--- config.mk ---
export PLATFORM = ihp-sg13g2
export DESIGN_NAME = seg_scan_mux
export DESIGN_NICKNAME = d
export VERILOG_FILES = /design/src/rtl/seg_scan_mux.sv
export SDC_FILE = /design/constraint.sdc
export NUM_CORES = 1
export LEC_CHECK = 0
export ABC_AREA = 1
export BUFFER_PORTS_ARGS = -buffer_cell sg13g2_buf_1
export CAP_MARGIN = 20
export CORE_AREA = 18 18 127 130
export DETAILED_ROUTE_END_ITERATION = 16
export DIE_AREA = 0 0 145 148
export PLACE_DENSITY = 0.66
export SLEW_MARGIN = 15
export SYNTH_ARGS = -nofsm -noshare
export SYNTH_HDL_FRONTEND = slang
export SYNTH_SLANG_ARGS = --single-unit
export TNS_END_PERCENT = 50
--- constraint.sdc ---
create_clock -name clk -period 1.2 [get_ports clk]
set_input_delay 0.36 -clock clk [delete_from_list [all_inputs] [get_ports clk]]
set_output_delay 0.36 -clock clk [all_outputs]
set_load 0.1 [all_outputs]
--- src/rtl/seg_scan_mux.sv ---
// seg_scan_mux: time-multiplexed driver for a 4-digit common-anode
// 7-segment display.
//
// A refresh counter walks the four digits round-robin. Each digit slot
// is DIGIT_CYCLES clocks long. The first BLANK_CYCLES clocks of a slot
// keep every anode off, so the cathodes can settle without ghosting
// into the neighbouring digit. The display value, enables and decimal
// points are captured once per frame, when the digit index wraps 3->0,
// so a frame is never torn by input changes part-way through.
//
// All board-facing outputs are registered. They lag the (cnt, idx)
// scan position by one clock.
//
// Optional feature macro: SEG_LEADING_ZERO_BLANK_EN
//   defined   - digit k (k=3..1) goes dark when the snapshot nibbles
//               k..3 are all zero. Digit 0 is never suppressed.
//   undefined - leading zeros show as "0", subject to digit_en only.

module seg_scan_mux #(
  parameter int DIGIT_CYCLES = 100000,
  parameter int BLANK_CYCLES = 1000
) (
  input  logic        clk,
  input  logic        rst_n,
  input  logic [15:0] value,
  input  logic [3:0]  digit_en,
  input  logic [3:0]  dp_in,
  output logic [6:0]  seg,
  output logic        dp,
  output logic [3:0]  an,
  output logic        frame_tick
);

  // Slot counter sizing. DIGIT_CYCLES >= 2 keeps the width at 1 or more.
  localparam int CNT_W = $clog2(DIGIT_CYCLES);
  localparam logic [CNT_W-1:0] CNT_LAST  = CNT_W'(DIGIT_CYCLES - 1);
  localparam logic [CNT_W-1:0] BLANK_END = CNT_W'(BLANK_CYCLES);

  // Idle patterns for the active-low pins.
  localparam logic [3:0] AN_OFF  = 4'b1111;
  localparam logic [6:0] SEG_OFF = 7'b1111111;

  // ------------------------------------------------------------------
  // Hex nibble to active-low cathode pattern, seg[0]=a .. seg[6]=g.
  // ------------------------------------------------------------------
  function automatic logic [6:0] hex_to_seg(input logic [3:0] nib);
    logic [6:0] s;
    case (nib)
      4'h0:    s = 7'b1000000;
      4'h1:    s = 7'b1111001;
      4'h2:    s = 7'b0100100;
      4'h3:    s = 7'b0110000;
      4'h4:    s = 7'b0011001;
      4'h5:    s = 7'b0010010;
      4'h6:    s = 7'b0000010;
      4'h7:    s = 7'b1111000;
      4'h8:    s = 7'b0000000;
      4'h9:    s = 7'b0010000;
      4'hA:    s = 7'b0001000;
      4'hB:    s = 7'b0000011;
      4'hC:    s = 7'b1000110;
      4'hD:    s = 7'b0100001;
      4'hE:    s = 7'b0000110;
      4'hF:    s = 7'b0001110;
      default: s = SEG_OFF;
    endcase
    return s;
  endfunction

  // ------------------------------------------------------------------
  // Effective per-digit enable, taken from the frame snapshot.
  // With leading-zero blanking, a digit is dark when it and every
  // more-significant nibble are zero. Digit 0 always follows digit_en.
  // ------------------------------------------------------------------
  function automatic logic [3:0] effective_en(input logic [15:0] v,
                                              input logic [3:0]  en);
    logic [3:0] e;
`ifdef SEG_LEADING_ZERO_BLANK_EN
    e[0] = en[0];
    e[1] = en[1] & (v[15:4]  != 12'h000);
    e[2] = en[2] & (v[15:8]  != 8'h00);
    e[3] = en[3] & (v[15:12] != 4'h0);
`else
    e = en;
`endif
    return e;
  endfunction

  // ------------------------------------------------------------------
  // State
  // ------------------------------------------------------------------
  logic [CNT_W-1:0] cnt_q, cnt_d;
  logic [1:0]       idx_q, idx_d;

  logic [15:0]      val_snap_q, val_snap_d;
  logic [3:0]       en_snap_q,  en_snap_d;
  logic [3:0]       dp_snap_q,  dp_snap_d;

  logic [3:0]       an_q,  an_d;
  logic [6:0]       seg_q, seg_d;
  logic             dp_q,  dp_d;
  logic             frame_tick_q, frame_tick_d;

  // Decoded scan position and current-digit attributes.
  logic             slot_end_s;
  logic             frame_wrap_s;
  logic             blank_s;
  logic [3:0]       eff_en_s;
  logic [3:0]       nibble_s;
  logic             digit_on_s;

  // Scan position: advance cnt and move to the next digit at slot end.
  always_comb begin
    slot_end_s   = (cnt_q == CNT_LAST);
    frame_wrap_s = slot_end_s && (idx_q == 2'd3);
    if (slot_end_s) begin
      cnt_d = '0;
      idx_d = idx_q + 2'd1;
    end else begin
      cnt_d = cnt_q + CNT_W'(1);
      idx_d = idx_q;
    end
  end

  // Frame snapshot: capture inputs only on the 3->0 index wrap.
  always_comb begin
    if (frame_wrap_s) begin
      val_snap_d = value;
      en_snap_d  = digit_en;
      dp_snap_d  = dp_in;
    end else begin
      val_snap_d = val_snap_q;
      en_snap_d  = en_snap_q;
      dp_snap_d  = dp_snap_q;
    end
    frame_tick_d = frame_wrap_s;
  end

  // Digit selection: pick the phase, nibble and enable for this slot.
  always_comb begin
    blank_s    = (cnt_q < BLANK_END);
    eff_en_s   = effective_en(val_snap_q, en_snap_q);
    nibble_s   = val_snap_q[{idx_q, 2'b00} +: 4];
    digit_on_s = (!blank_s) && eff_en_s[idx_q];
  end

  // Pin pattern: one anode low only in the ACTIVE phase of an enabled digit.
  always_comb begin
    an_d  = AN_OFF;
    seg_d = SEG_OFF;
    dp_d  = 1'b1;
    if (digit_on_s) begin
      an_d  = ~(4'b0001 << idx_q);
      seg_d = hex_to_seg(nibble_s);
      dp_d  = ~dp_snap_q[idx_q];
    end else begin
      an_d  = AN_OFF;
      seg_d = SEG_OFF;
      dp_d  = 1'b1;
    end
  end

  // Scan position registers.
  always_ff @(posedge clk or negedge rst_n) begin
    if (!rst_n) begin
      cnt_q <= '0;
      idx_q <= 2'd0;
    end else begin
      cnt_q <= cnt_d;
      idx_q <= idx_d;
    end
  end

  // Snapshot registers. They reset to zero, so the first frame is dark.
  always_ff @(posedge clk or negedge rst_n) begin
    if (!rst_n) begin
      val_snap_q <= 16'h0000;
      en_snap_q  <= 4'h0;
      dp_snap_q  <= 4'h0;
    end else begin
      val_snap_q <= val_snap_d;
      en_snap_q  <= en_snap_d;
      dp_snap_q  <= dp_snap_d;
    end
  end

  // Output registers: all pins are idle as soon as reset asserts.
  always_ff @(posedge clk or negedge rst_n) begin
    if (!rst_n) begin
      an_q         <= AN_OFF;
      seg_q        <= SEG_OFF;
      dp_q         <= 1'b1;
      frame_tick_q <= 1'b0;
    end else begin
      an_q         <= an_d;
      seg_q        <= seg_d;
      dp_q         <= dp_d;
      frame_tick_q <= frame_tick_d;
    end
  end

  assign an         = an_q;
  assign seg        = seg_q;
  assign dp         = dp_q;
  assign frame_tick = frame_tick_q;

endmodule

**Yosys cells after proc, flatten, opt, wreduce, memory -nomap -nowiden**

Memory sizes are Yosys's and may differ from the RTL's.
Cells that the tools add are included.

- Add/sub/neg operators: 2
- $mul: 0
- Divide/modulo/power cells: 0
- $lt $le $gt $ge: 2
- Equal/unequal tests: 2
- Shift operators: 2
- Mux-type cells: 8
- Bitwise logic cells: 2
- Reduce and logical (&&, ||, !) cells: 3

Operators with widths:

| operator | count |
|---|---|
| $add A17 B1 Y17 const B | 1 |
| $eq A17 B17 Y1 const B | 1 |
| $lt A17 B10 Y1 const B | 1 |
| $mux W17 | 1 |
| $shiftx A16 B5 Y4 | 1 |
| $mux W7 | 1 |
| $bmux W1 S2 | 2 |
| $mux W4 | 1 |
| $not A4 Y4 | 1 |
| $shl A1 B2 Y4 const A | 1 |
| $lt A2 B3 Y1 const B | 1 |
| $mux W1 | 3 |
| $add A2 B1 Y2 const B | 1 |
| $eq A2 B2 Y1 const B | 1 |
| $logic_and A1 B1 Y1 | 2 |
| $logic_not A1 Y1 | 1 |
| $not A1 Y1 | 1 |

- Flip-flop bits (word level): 56
- Bits in latches: 0
- RAM bits: 0
- Memory bits (read-only): 112
- Word-level logic and storage cells: 31
- Memories: 1

Memory list:

| memory | depth | width | rd ports | clocked after Yosys merged registers in | wr ports | line | RTL |
|---|---|---|---|---|---|---|---|
| (no name shown) | 16 | 7 | 1 | 0 | 0 | 48 | `case (nib)` |

**Longest topological paths before layout**

Gate-level depths: netlist of the first run.

- Depth after elaboration: 4
- Depth in mapped cells: 11
- Depth with buffers taken out: 11

**Least setup slack after synthesis of the first run**

Ideal clock, no wire load.

- Kind: register to register
- Start: register cnt_q[0]
- End: register val_snap_q[13]
- Arrival time: 1.122 ns
- Path slack: -0.044 ns
- Cell stages (with the launch flop): 9
- Path buffers: 3
- Clock period less this slack: 1.244 ns
- Path through: dfrbpq_1 > nand3_1 > nor2_1 > nand4_1 > buf_2 > nor2_2 > buf_8 > buf_8 > mux2_1

- Cells in the longest elaborated chain, start to end: 2

RTL lines:

| what | line | RTL |
|---|---|---|
| start: declaration | 92 | `logic [CNT_W-1:0] cnt_q, cnt_d;` |
| start signal: assignment | 169 | `cnt_q <= cnt_d;` |
| $eq A17 B17 Y1 | 114 | `slot_end_s = (cnt_q == CNT_LAST);` |
| $logic_and A1 B1 Y1 | 115 | `frame_wrap_s = slot_end_s && (idx_q == 2'd3);` |
| via frame_tick_d | 102 | `logic frame_tick_q, frame_tick_d;` |
| end signal: assignment | 181 | `val_snap_q <= val_snap_d;` |
| end: declaration | 95 | `logic [15:0] val_snap_q, val_snap_d;` |

The timed path passes the listed nets, and every way through them passes these cells.
A chain may end at the register's enable or synchronous reset.

**Worst setup path after layout of the first run**

- Start: register cnt_q[2]
- End: register cnt_q[16]

- Cells in the longest elaborated chain, start to end: 2
- Elaborated cells on any way between the ends: 3
- Classes of those cells: add/sub: 1; eq/ne: 1; mux: 1

RTL lines:

| what | line | RTL |
|---|---|---|
| $add A17 B1 Y17 / $eq A17 B17 Y1 (equally long branches) | 120, 114 |  |
| $mux W17 * | 116 | `if (slot_end_s) begin` |
| via cnt_d[16] | 92 |  |

Mark *: on every way through the listed nets, which the timed path passes. The rest lies on a longest branch.

==> impl_metrics.toml, run 1 <==
[status]
status = "finished, final reports clean"

[floorplan]
tapcell.inserted = 0
start_util = 0.387
coreArea_um2 = 11900
die_x_um = 145
die_area_um2 = 21500
rows = 29
io_pins = 39
die_h_um = 148

[setup_path]
crit_family = "simple AND/OR/NAND/NOR gates"
cp_data_arrival_time_ns = 1.31
crit_path_cell_trace = "nand3_1 -> buf_2 -> nor3_2 -> nand4_1 -> nor3_2 -> nand3_1 -> nand2_1 -> nor2b_2"
endpoint_kind = "flip-flop"
crit_type = "flip-flop to flip-flop"
path_buf_inv = 1
cpPeakStageDelay_ns = 0.19
worstPathRequired_ns = 1.32
cp_max_fo = 3
cp-start-kind = "flip-flop"
crit_slowest_cell = "dfrbpq_1"

[finish]
final_common_cell = "buf_1"
syn_to_final_growth_pct = 25.1
fin_util = 0.484
antenna_cells = 0
fin_nets = 404
drive_above_1_share = 0.197
final_cell_mix = "buf_1 (84), dfrbpq_1 (52), inv_1 (40)"
fin_area_um2 = 5760

[sta]
max_freq_mhz = 842
hold_viol_final = 0
worst_pin_slew_ns = 0.228
skew_ns = 0.00528
rsz0062_at_grt = "yes"
slew_violations = 0
period_minus_slack_ns = 1.19
drv_fanout = 0
setup_viol = 0
period_share = 0.990
holdWs_ns = 0.289
slew_headroom = 0.909

[global_route]
antenna_found_initial = 0
grt_usage = 0.0494
grt-ovfl-total = 0
grt_max_degree = 9
grt_pass1_wl_um = 11800
grt_pass1_vias = 2082

[place]
portBuffers = 38
post-dp-hpwl_um = 5750
gp_congestion = 0.490
dpl-instance-area_um2 = 5360

[synthesis]
netlist_instances = 257
synth-seq-cells = 56
synth_nets = 283
synth-seq-area-share = 0.596
syn_area_um2 = 4600
yosysUniqueCellTypes = 23
synth.avg_cell_area_um2 = 17.9
ys.warnings.count = 1

[cts]
clock_sink_count = 56
cts_made_buffers = 9
clockBufferDepth = 2
clk_latency_ns = 0.23
cts_tree = "done"
cts-hold-fix-buffers = 0
cts_root_buf = "buf_4"
clk_pin_slew_ns = 0.05
h-tree-depth = 3

[drt]
ant_nets = 0
wl_per_cell_um = 20.5
drt-total-wl_um = 7720
drt_pass1_iterations = 4
viasPerCell = 5.35
drt-initial-drc-count = 97
vias = 2012
drc = 0

[job]
drv_cap = 0

[power]
p_leak_nw = 407
ir_drop_v = 0.00410
powerDensity_nw_per_um2 = 552
power.total_mw = 3.18

[hold_path]
hp-class = "input pin to flip-flop"
==> worst reg2reg max path: stages, from the launching register on <==
cell      delay (ns)
dfrbpq_1        0.19
nand3_1         0.10
buf_2           0.11
nor3_2          0.09
nand4_1         0.18
nor3_2          0.13
nand3_1         0.12
nand2_1         0.06
nor2b_2         0.10
==> cells in the mapped netlist <==
cell type,n,area [um2]
nand2b_1,1,9.07
nor2b_2,1,12.7
nor3_2,2,32.7
buf_4,1,14.5
xnor2_1,6,87.1
nor4_1,2,21.8
nand3_1,6,54.4
inv_1,45,245
o21ai_1,16,145
buf_2,1,9.07
a21oi_1,11,99.8
dfrbpq_1,56,2740
mux2_1,20,363
nor2_2,1,10.9
or2_1,1,9.07
a22oi_1,4,43.4
nand2_1,33,240
xor2_1,2,29.0
nor2_1,23,167
buf_8,2,47.2
nor3_1,12,109
nor2b_1,6,54.4
nand4_1,5,54.4
==> flip-flops by register name (all words and copies together) (netlist names) <==
register	flops
frame_tick	1
eff_en_s	4
seg	7
dp	1
idx_q	2
dp_snap_q	4
cnt_q	17
an	4
val_snap_q	16
==> worst paths after layout <==
| kind | from | slack (ns) | depth (start not counted) | to |
|---|---|---|---|---|
| min reg2reg | cnt_q[2] | 0.29 | 2 | cnt_q[2] |
| max in group asynchronous | rst_n | 0.45 | 2 | val_snap_q[14] |
| max | cnt_q[2] | 0.01 | 8 | cnt_q[16] |
| min in group asynchronous | rst_n | 0.46 | 1 | val_snap_q[4] |
| max reg2reg | cnt_q[2] | 0.01 | 8 | cnt_q[16] |
| min | value[5] | 0.29 | 3 | val_snap_q[5] |
==> per-layer routing <==
metal | GRT usage | part of all wire | vias to the layer above | wire length [um]
Metal4 | 0 | 0.021 | 3 | 159
Metal5 | 0 | 0.00078 | - | 6
Metal1 | - | - | 1121 | -
Metal3 | 0.0844 | 0.46 | 25 | 3570
Metal2 | 0.117 | 0.52 | 863 | 3980
==> layout make-up <==
class | instances | area, um2
Multi-Input combinational cell | 152 | 1640
Fill cell | 724 | 6130
Clock buffer | 9 | 131
Inverter | 45 | 254
Timing Repair Buffer | 114 | 983
Sequential cell | 56 | 2750
==> report_power, final <==
| group | switching, mW | internal, mW |
|---|---|---|
| logic | 0.0328 | 0.0222 |
| clock network | 0.368 | 0.277 |
| registers | 0 | 2.48 |
| total | 0.401 | 2.78 |
==> what timing repair did <==
action                                 4_1_cts  5_1_grt
pin swaps                                    0       14
setup buffers                                0       18
endpoints found under the hold margin        0        0
setup endpoints to repair                    8       42
resized for setup                            9       28
==> per-stage QoR <==
step	setup TNS (ns)	instances	setup slack, ns
3_3_place_gp	-0.118	349	-0.0484
2_1_floorplan	-0.0610	257	-0.0372
6_report	0	376	0.0123
5_1_grt	-2.61	376	-0.115
3_5_place_dp	-0.285	349	-0.0663
4_1_cts	-0.0383	358	-0.0194
==> logic make-up (layout without fill, tap and decap cells) <==
logic type	Yosys count	after routing	synth area share
AND/OR/NAND/NOR	93	93	0.168
multiplexers	20	20	0.0789
buffers and inverters	49	168	0.0686
XOR/XNOR	8	8	0.0252
AO/OA/AOI/OAI	31	31	0.0627
flip-flops	56	56	0.596
Note: power is estimated with default switching activity, not from simulation.
==> inputs of run 2 (changes only) <==
--- a/config.mk
+++ b/config.mk
@@ -8,10 +8,10 @@
 export ABC_AREA = 1
 export BUFFER_PORTS_ARGS = -buffer_cell sg13g2_buf_1
 export CAP_MARGIN = 20
-export CORE_AREA = 18 18 127 130
+export CORE_AREA = 18 18 143 146
 export DETAILED_ROUTE_END_ITERATION = 16
-export DIE_AREA = 0 0 145 148
-export PLACE_DENSITY = 0.66
+export DIE_AREA = 0 0 161 164
+export PLACE_DENSITY = 0.53
 export SLEW_MARGIN = 15
 export SYNTH_ARGS = -nofsm -noshare
 export SYNTH_HDL_FRONTEND = slang
==> impl_metrics.toml, run 2 (synthesized netlist as in run 1, its figures left out) <==
[global_route]
grt_pass1_wl_um = 12600
grt_pass1_vias = 2167
grt_usage = 0.0431
grt_max_degree = 9
grt-ovfl-total = 0
antenna_found_initial = 0

[drt]
drt_pass1_iterations = 4
wl_per_cell_um = 21.2
drt-initial-drc-count = 119
viasPerCell = 5.28
drc = 0
ant_nets = 0
vias = 2040
drt-total-wl_um = 8180

[place]
post-dp-hpwl_um = 6240
gp_congestion = 0.490
dp_worst_setup_slack_ns = -0.0375
dp.cells = 365
portBuffers = 38

[floorplan]
die_x_um = 161
start_util = 0.297
coreArea_um2 = 15500
io_pins = 39
rows = 33
die_h_um = 164
tapcell.inserted = 0
die_area_um2 = 26400

[sta]
period_minus_slack_ns = 1.22
slew_headroom = 0.900
skew_ns = 0.00697
max_freq_mhz = 821
rsz0062_at_grt = "yes"
worst_pin_slew_ns = 0.251
hold_viol_final = 0
slew_violations = 0
setup_viol = 16
postLayoutSetupSlackWorst_ns = -0.0181
holdWs_ns = 0.282
drv_fanout = 0
period_share = 1.02

[cts]
cts_tree = "done"
h-tree-depth = 3
cts_root_buf = "buf_4"
clock_sink_count = 56
clk_latency_ns = 0.24
cts_made_buffers = 9
clk_pin_slew_ns = 0.05
clockBufferDepth = 2

[setup_path]
crit_family = "simple AND/OR/NAND/NOR gates"
crit_slowest_cell = "dfrbpq_2"
crit_path_cell_trace = "nand3_1 -> buf_2 -> nor3_2 -> nand4_1 -> nor3_2 -> nand3_1 -> nand2_1 -> nor2b_2"
cp-start-kind = "flip-flop"
path_buf_inv = 1
cp_data_arrival_time_ns = 1.34
endpoint_kind = "flip-flop"
cpPeakStageDelay_ns = 0.19
worstPathRequired_ns = 1.32
cp_max_fo = 4
crit_type = "flip-flop to flip-flop"

[finish]
largest-register = "cnt_q"
drive_above_1_share = 0.215
largest_reg_flops = 17
fin_nets = 414
final_common_cell = "buf_1"
syn_to_final_growth_pct = 29.0
final_cell_mix = "buf_1 (87), dfrbpq_1 (52), inv_1 (42)"
antenna_cells = 0
fin_cells = 386

[status]
status = "complete, but fails checks"
violations = "negative setup slack"

[hold_path]
hp-class = "input pin to flip-flop"

[power]
powerDensity_nw_per_um2 = 537
ir_drop_v = 0.00481
p_leak_nw = 623

[job]
drv_cap = 0
==> run 2: cell count changes in the layout (fill, tap and decap cells not counted), sizes merged <==
cell	before	now
buf	123	133
==> run 2: timing repair <==
action | CTS | global route
hold buffers | 0 | 0
setup buffers | 2 | 11
pin swaps | 3 | 15
endpoints found under the setup margin | 27 | 49
resized for setup | 10 | 38
==> run 2: area by class of cell <==
class	count	area (um2)
Fill cell	998	9570
Sequential cell	56	2750
Multi-Input combinational cell	152	1660
Timing Repair Buffer	124	1140
Inverter	45	254
Clock buffer	9	131
==> run 2: metrics by stage <==
stage | setup TNS (ns) | util | instance area (um2) | power [mW]
2_1_floorplan | -0.0610 | - | 4600 | 2.52
3_3_place_gp | -0.0581 | 0.354 | 5500 | 2.57
3_5_place_dp | -0.236 | 0.354 | 5500 | 2.58
4_1_cts | -0.371 | 0.366 | 5680 | 3.22
5_1_grt | -3.80 | 0.383 | 5940 | 3.30
6_report | -0.123 | 0.383 | 5940 | 3.19
==> run 2: worst paths after layout <==
path	cells after the start	from	endpoint	slack, ns
min	3	value[7]	val_snap_q[7]	0.28
max in group asynchronous	3	rst_n	val_snap_q[13]	0.47
min reg2reg	2	val_snap_q[7]	val_snap_q[7]	0.31
max reg2reg	8	cnt_q[0]	cnt_q[16]	-0.02
min in group asynchronous	1	rst_n	cnt_q[14]	0.50
max	8	cnt_q[0]	cnt_q[16]	-0.02
==> run 2: where the power goes <==
group          internal [mW]  switching, mW
clock network          0.276          0.372
registers               2.48              0
logic                 0.0264         0.0331
==> run 2: per-layer routing <==
metal   routed length (um)  track usage  vias up
Metal4                 116            0        0
Metal2                4290        0.108      880
Metal5                   0            0        -
Metal1                   -            -     1133
Metal3                3770       0.0692       27
==> run 2: tightest hold or removal path: stages <==
cell and delay [ns]:
buf_1 0.05, nand2_1 0.04, o21ai_1 0.04
==> inputs of run 3 (changes only) <==
--- a/config.mk
+++ b/config.mk
@@ -11,7 +11,7 @@
 export CORE_AREA = 18 18 143 146
 export DETAILED_ROUTE_END_ITERATION = 16
 export DIE_AREA = 0 0 161 164
-export PLACE_DENSITY = 0.53
+export PLACE_DENSITY = 0.52
 export SLEW_MARGIN = 15
 export SYNTH_ARGS = -nofsm -noshare
 export SYNTH_HDL_FRONTEND = slang
==> constraint.sdc (replaced) <==
create_clock -name clk -period 1.3 [get_ports clk]
set_input_delay 0.39 -clock clk [delete_from_list [all_inputs] [get_ports clk]]
set_output_delay 0.39 -clock clk [all_outputs]
set_load 0.1 [all_outputs]
==> impl_metrics.toml, run 3 (synthesized netlist as in run 1, its figures left out) <==
[global_route]
grt_pass1_vias = 2136
grt_pass1_wl_um = 12600
grt_usage = 0.0428
grt-ovfl-total = 0
antenna_found_initial = 0
grt_max_degree = 9

[setup_path]
cpPeakStageDelay_ns = 0.19
crit_path_cell_trace = "nand2b_2 -> nor4_2 -> nand4_1 -> buf_2 -> nor2_2 -> buf_8 -> buf_16 -> mux2_1"
startpoint = "cnt_q[6]"
endpoint = "dp_snap_q[2]"
r2r_slack_ns = 0.03
worst_r2r_startpoint = "cnt_q[6]"
cp.depth = 8
endpoint_kind = "flip-flop"
path_buf_inv = 3
crit_type = "flip-flop to flip-flop"
worstPathRequired_ns = 1.42
worstRegToRegCells = 8
crit_slowest_cell = "dfrbpq_1"
cp_max_fo = 8
cp_data_arrival_time_ns = 1.39
r2r_end = "dp_snap_q[2]"
crit_family = "simple AND/OR/NAND/NOR gates"
cp-start-kind = "flip-flop"

[floorplan]
die_x_um = 161
start_util = 0.297
die_area_um2 = 26400
die_h_um = 164
io_pins = 39
tapcell.inserted = 0
coreArea_um2 = 15500
rows = 33

[sta]
worst_pin_slew_ns = 0.302
max_freq_mhz = 786
postLayoutSetupSlackWorst_ns = 0.0271
hold_viol_final = 0
slew_violations = 0
skew_ns = 0.00744
setup_viol = 0
period_share = 0.979
slew_headroom = 0.879
rsz0062_at_grt = "yes"
drv_fanout = 0
period_minus_slack_ns = 1.27

[cts]
clk_pin_slew_ns = 0.05
clockBufferDepth = 2
clk_latency_ns = 0.24
h-tree-depth = 3
cts_root_buf = "buf_4"
cts_made_buffers = 9
clock_sink_count = 56
cts_tree = "done"

[drt]
ant_nets = 0
drt-total-wl_um = 7720
wl_per_cell_um = 22.1
viasPerCell = 5.46
vias = 1910
drt_pass1_iterations = 5
drt-initial-drc-count = 112
drc = 0

[status]
status = "finished, final reports clean"

[finish]
final_cell_mix = "buf_1 (60), dfrbpq_1 (54), inv_1 (43)"
largest-register = "cnt_q"
syn_to_final_growth_pct = 20.7
fin_cells = 350
fin_nets = 378
drive_above_1_share = 0.157
fillers = 1000
antenna_cells = 0
final_common_cell = "buf_1"
largest_reg_flops = 17

[place]
post-dp-hpwl_um = 6190
portBuffers = 38
gp_congestion = 0.492
dp_worst_setup_slack_ns = -0.00343
dp.cells = 339

[power]
p_clk_frac = 0.206
p_leak_nw = 645
p_int_mw = 2.56
powerDensity_nw_per_um2 = 530
ir_drop_v = 0.00288
p_seq_frac = 0.777
power_frac_comb = 0.017
power.switching_mw = 0.380
switching_share = 0.129

[hold_path]
hp-class = "flip-flop to flip-flop"

[job]
drv_cap = 0
## run 3: cell types whose count changed in the layout (fill, tap and decap cells not counted), moves of 2 or more
cell | previous run | this run
buf_2 | 27 | 22
nor3_2 | 5 | 2
nor3_1 | 9 | 12
buf_1 | 87 | 60
nor2_1 | 11 | 20
nand2_1 | 26 | 28
buf_8 | 6 | 3
buf_4 | 11 | 9
nand2_2 | 7 | 5
nor2_2 | 13 | 4
dfrbpq_1 | 52 | 54
dfrbpq_2 | 4 | 2
## run 3: worst reg2reg max path, delay by kind of cell, from the launching register on
| kind | cells | stage delay [ns] |
|---|---|---|
| flops | 1 | 0.19 |
| buf+inv | 3 | 0.31 |
| simple gates | 4 | 0.52 |
| mux | 1 | 0.15 |
## run 3: power groups by stage
stage          combinational [mW]  sequential, mW  clock [mW]
4_1_cts                    0.0507            2.29       0.633
2_1_floorplan           0.0000234            2.32           0
6_report                   0.0496            2.29       0.606
5_1_grt                    0.0557            2.28       0.697
3_5_place_dp               0.0506            2.32           0
3_3_place_gp               0.0497            2.32           0
## run 3: how the worst min path moves through the flow
stage / depth (start not counted) / startpoint / end / slack (ns)
3_5_place_dp: 1 / cnt_q[12] / cnt_q[12] / 0.27
6_report: 1 / cnt_q[12] / cnt_q[12] / 0.29
4_1_cts: 1 / cnt_q[12] / cnt_q[12] / 0.30
3_3_place_gp: 1 / cnt_q[12] / cnt_q[12] / 0.28
2_1_floorplan: 1 / cnt_q[1] / cnt_q[1] / 0.26
5_1_grt: 3 / value[7] / val_snap_q[7] / 0.29
## run 3: repair_timing
item | in CTS | in global routing
resized for setup | 1 | 24
hold buffers | 0 | 0
pin swaps | 0 | 4
setup buffers | 0 | 2
endpoints found under the setup margin | 1 | 40
## run 3: cell type report
cell class                 count  area [um2]  area share
multi-input combinational    152        1590       0.286
timing repair buffer          88         842       0.152
sequential                    56        2750       0.494
inverter                      45         249      0.0447
clock buffer                   9         131      0.0235
## run 3: per-stage QoR
stage | area [um2] | hold slack (ns) | power, mW | util | TNS, ns
floorplan | 4600 | 0.260 | 2.32 | - | 0
global placement | 5260 | 0.275 | 2.37 | 0.339 | -0.0105
detailed placement | 5260 | 0.275 | 2.37 | 0.339 | -0.00343
CTS | 5390 | 0.296 | 2.97 | 0.348 | 0
global route | 5560 | 0.290 | 3.04 | 0.358 | -1.60
finish | 5560 | 0.287 | 2.94 | 0.358 | 0
## run 3: per-layer routing
metal / routed length, um / up-vias / GRT usage
Metal1: - / 1068 / -
Metal2: 4030 / 817 / 0.100
Metal3: 3630 / 21 / 0.0740
Metal4: 47 / 4 / 0
Metal5: 8 / - / 0
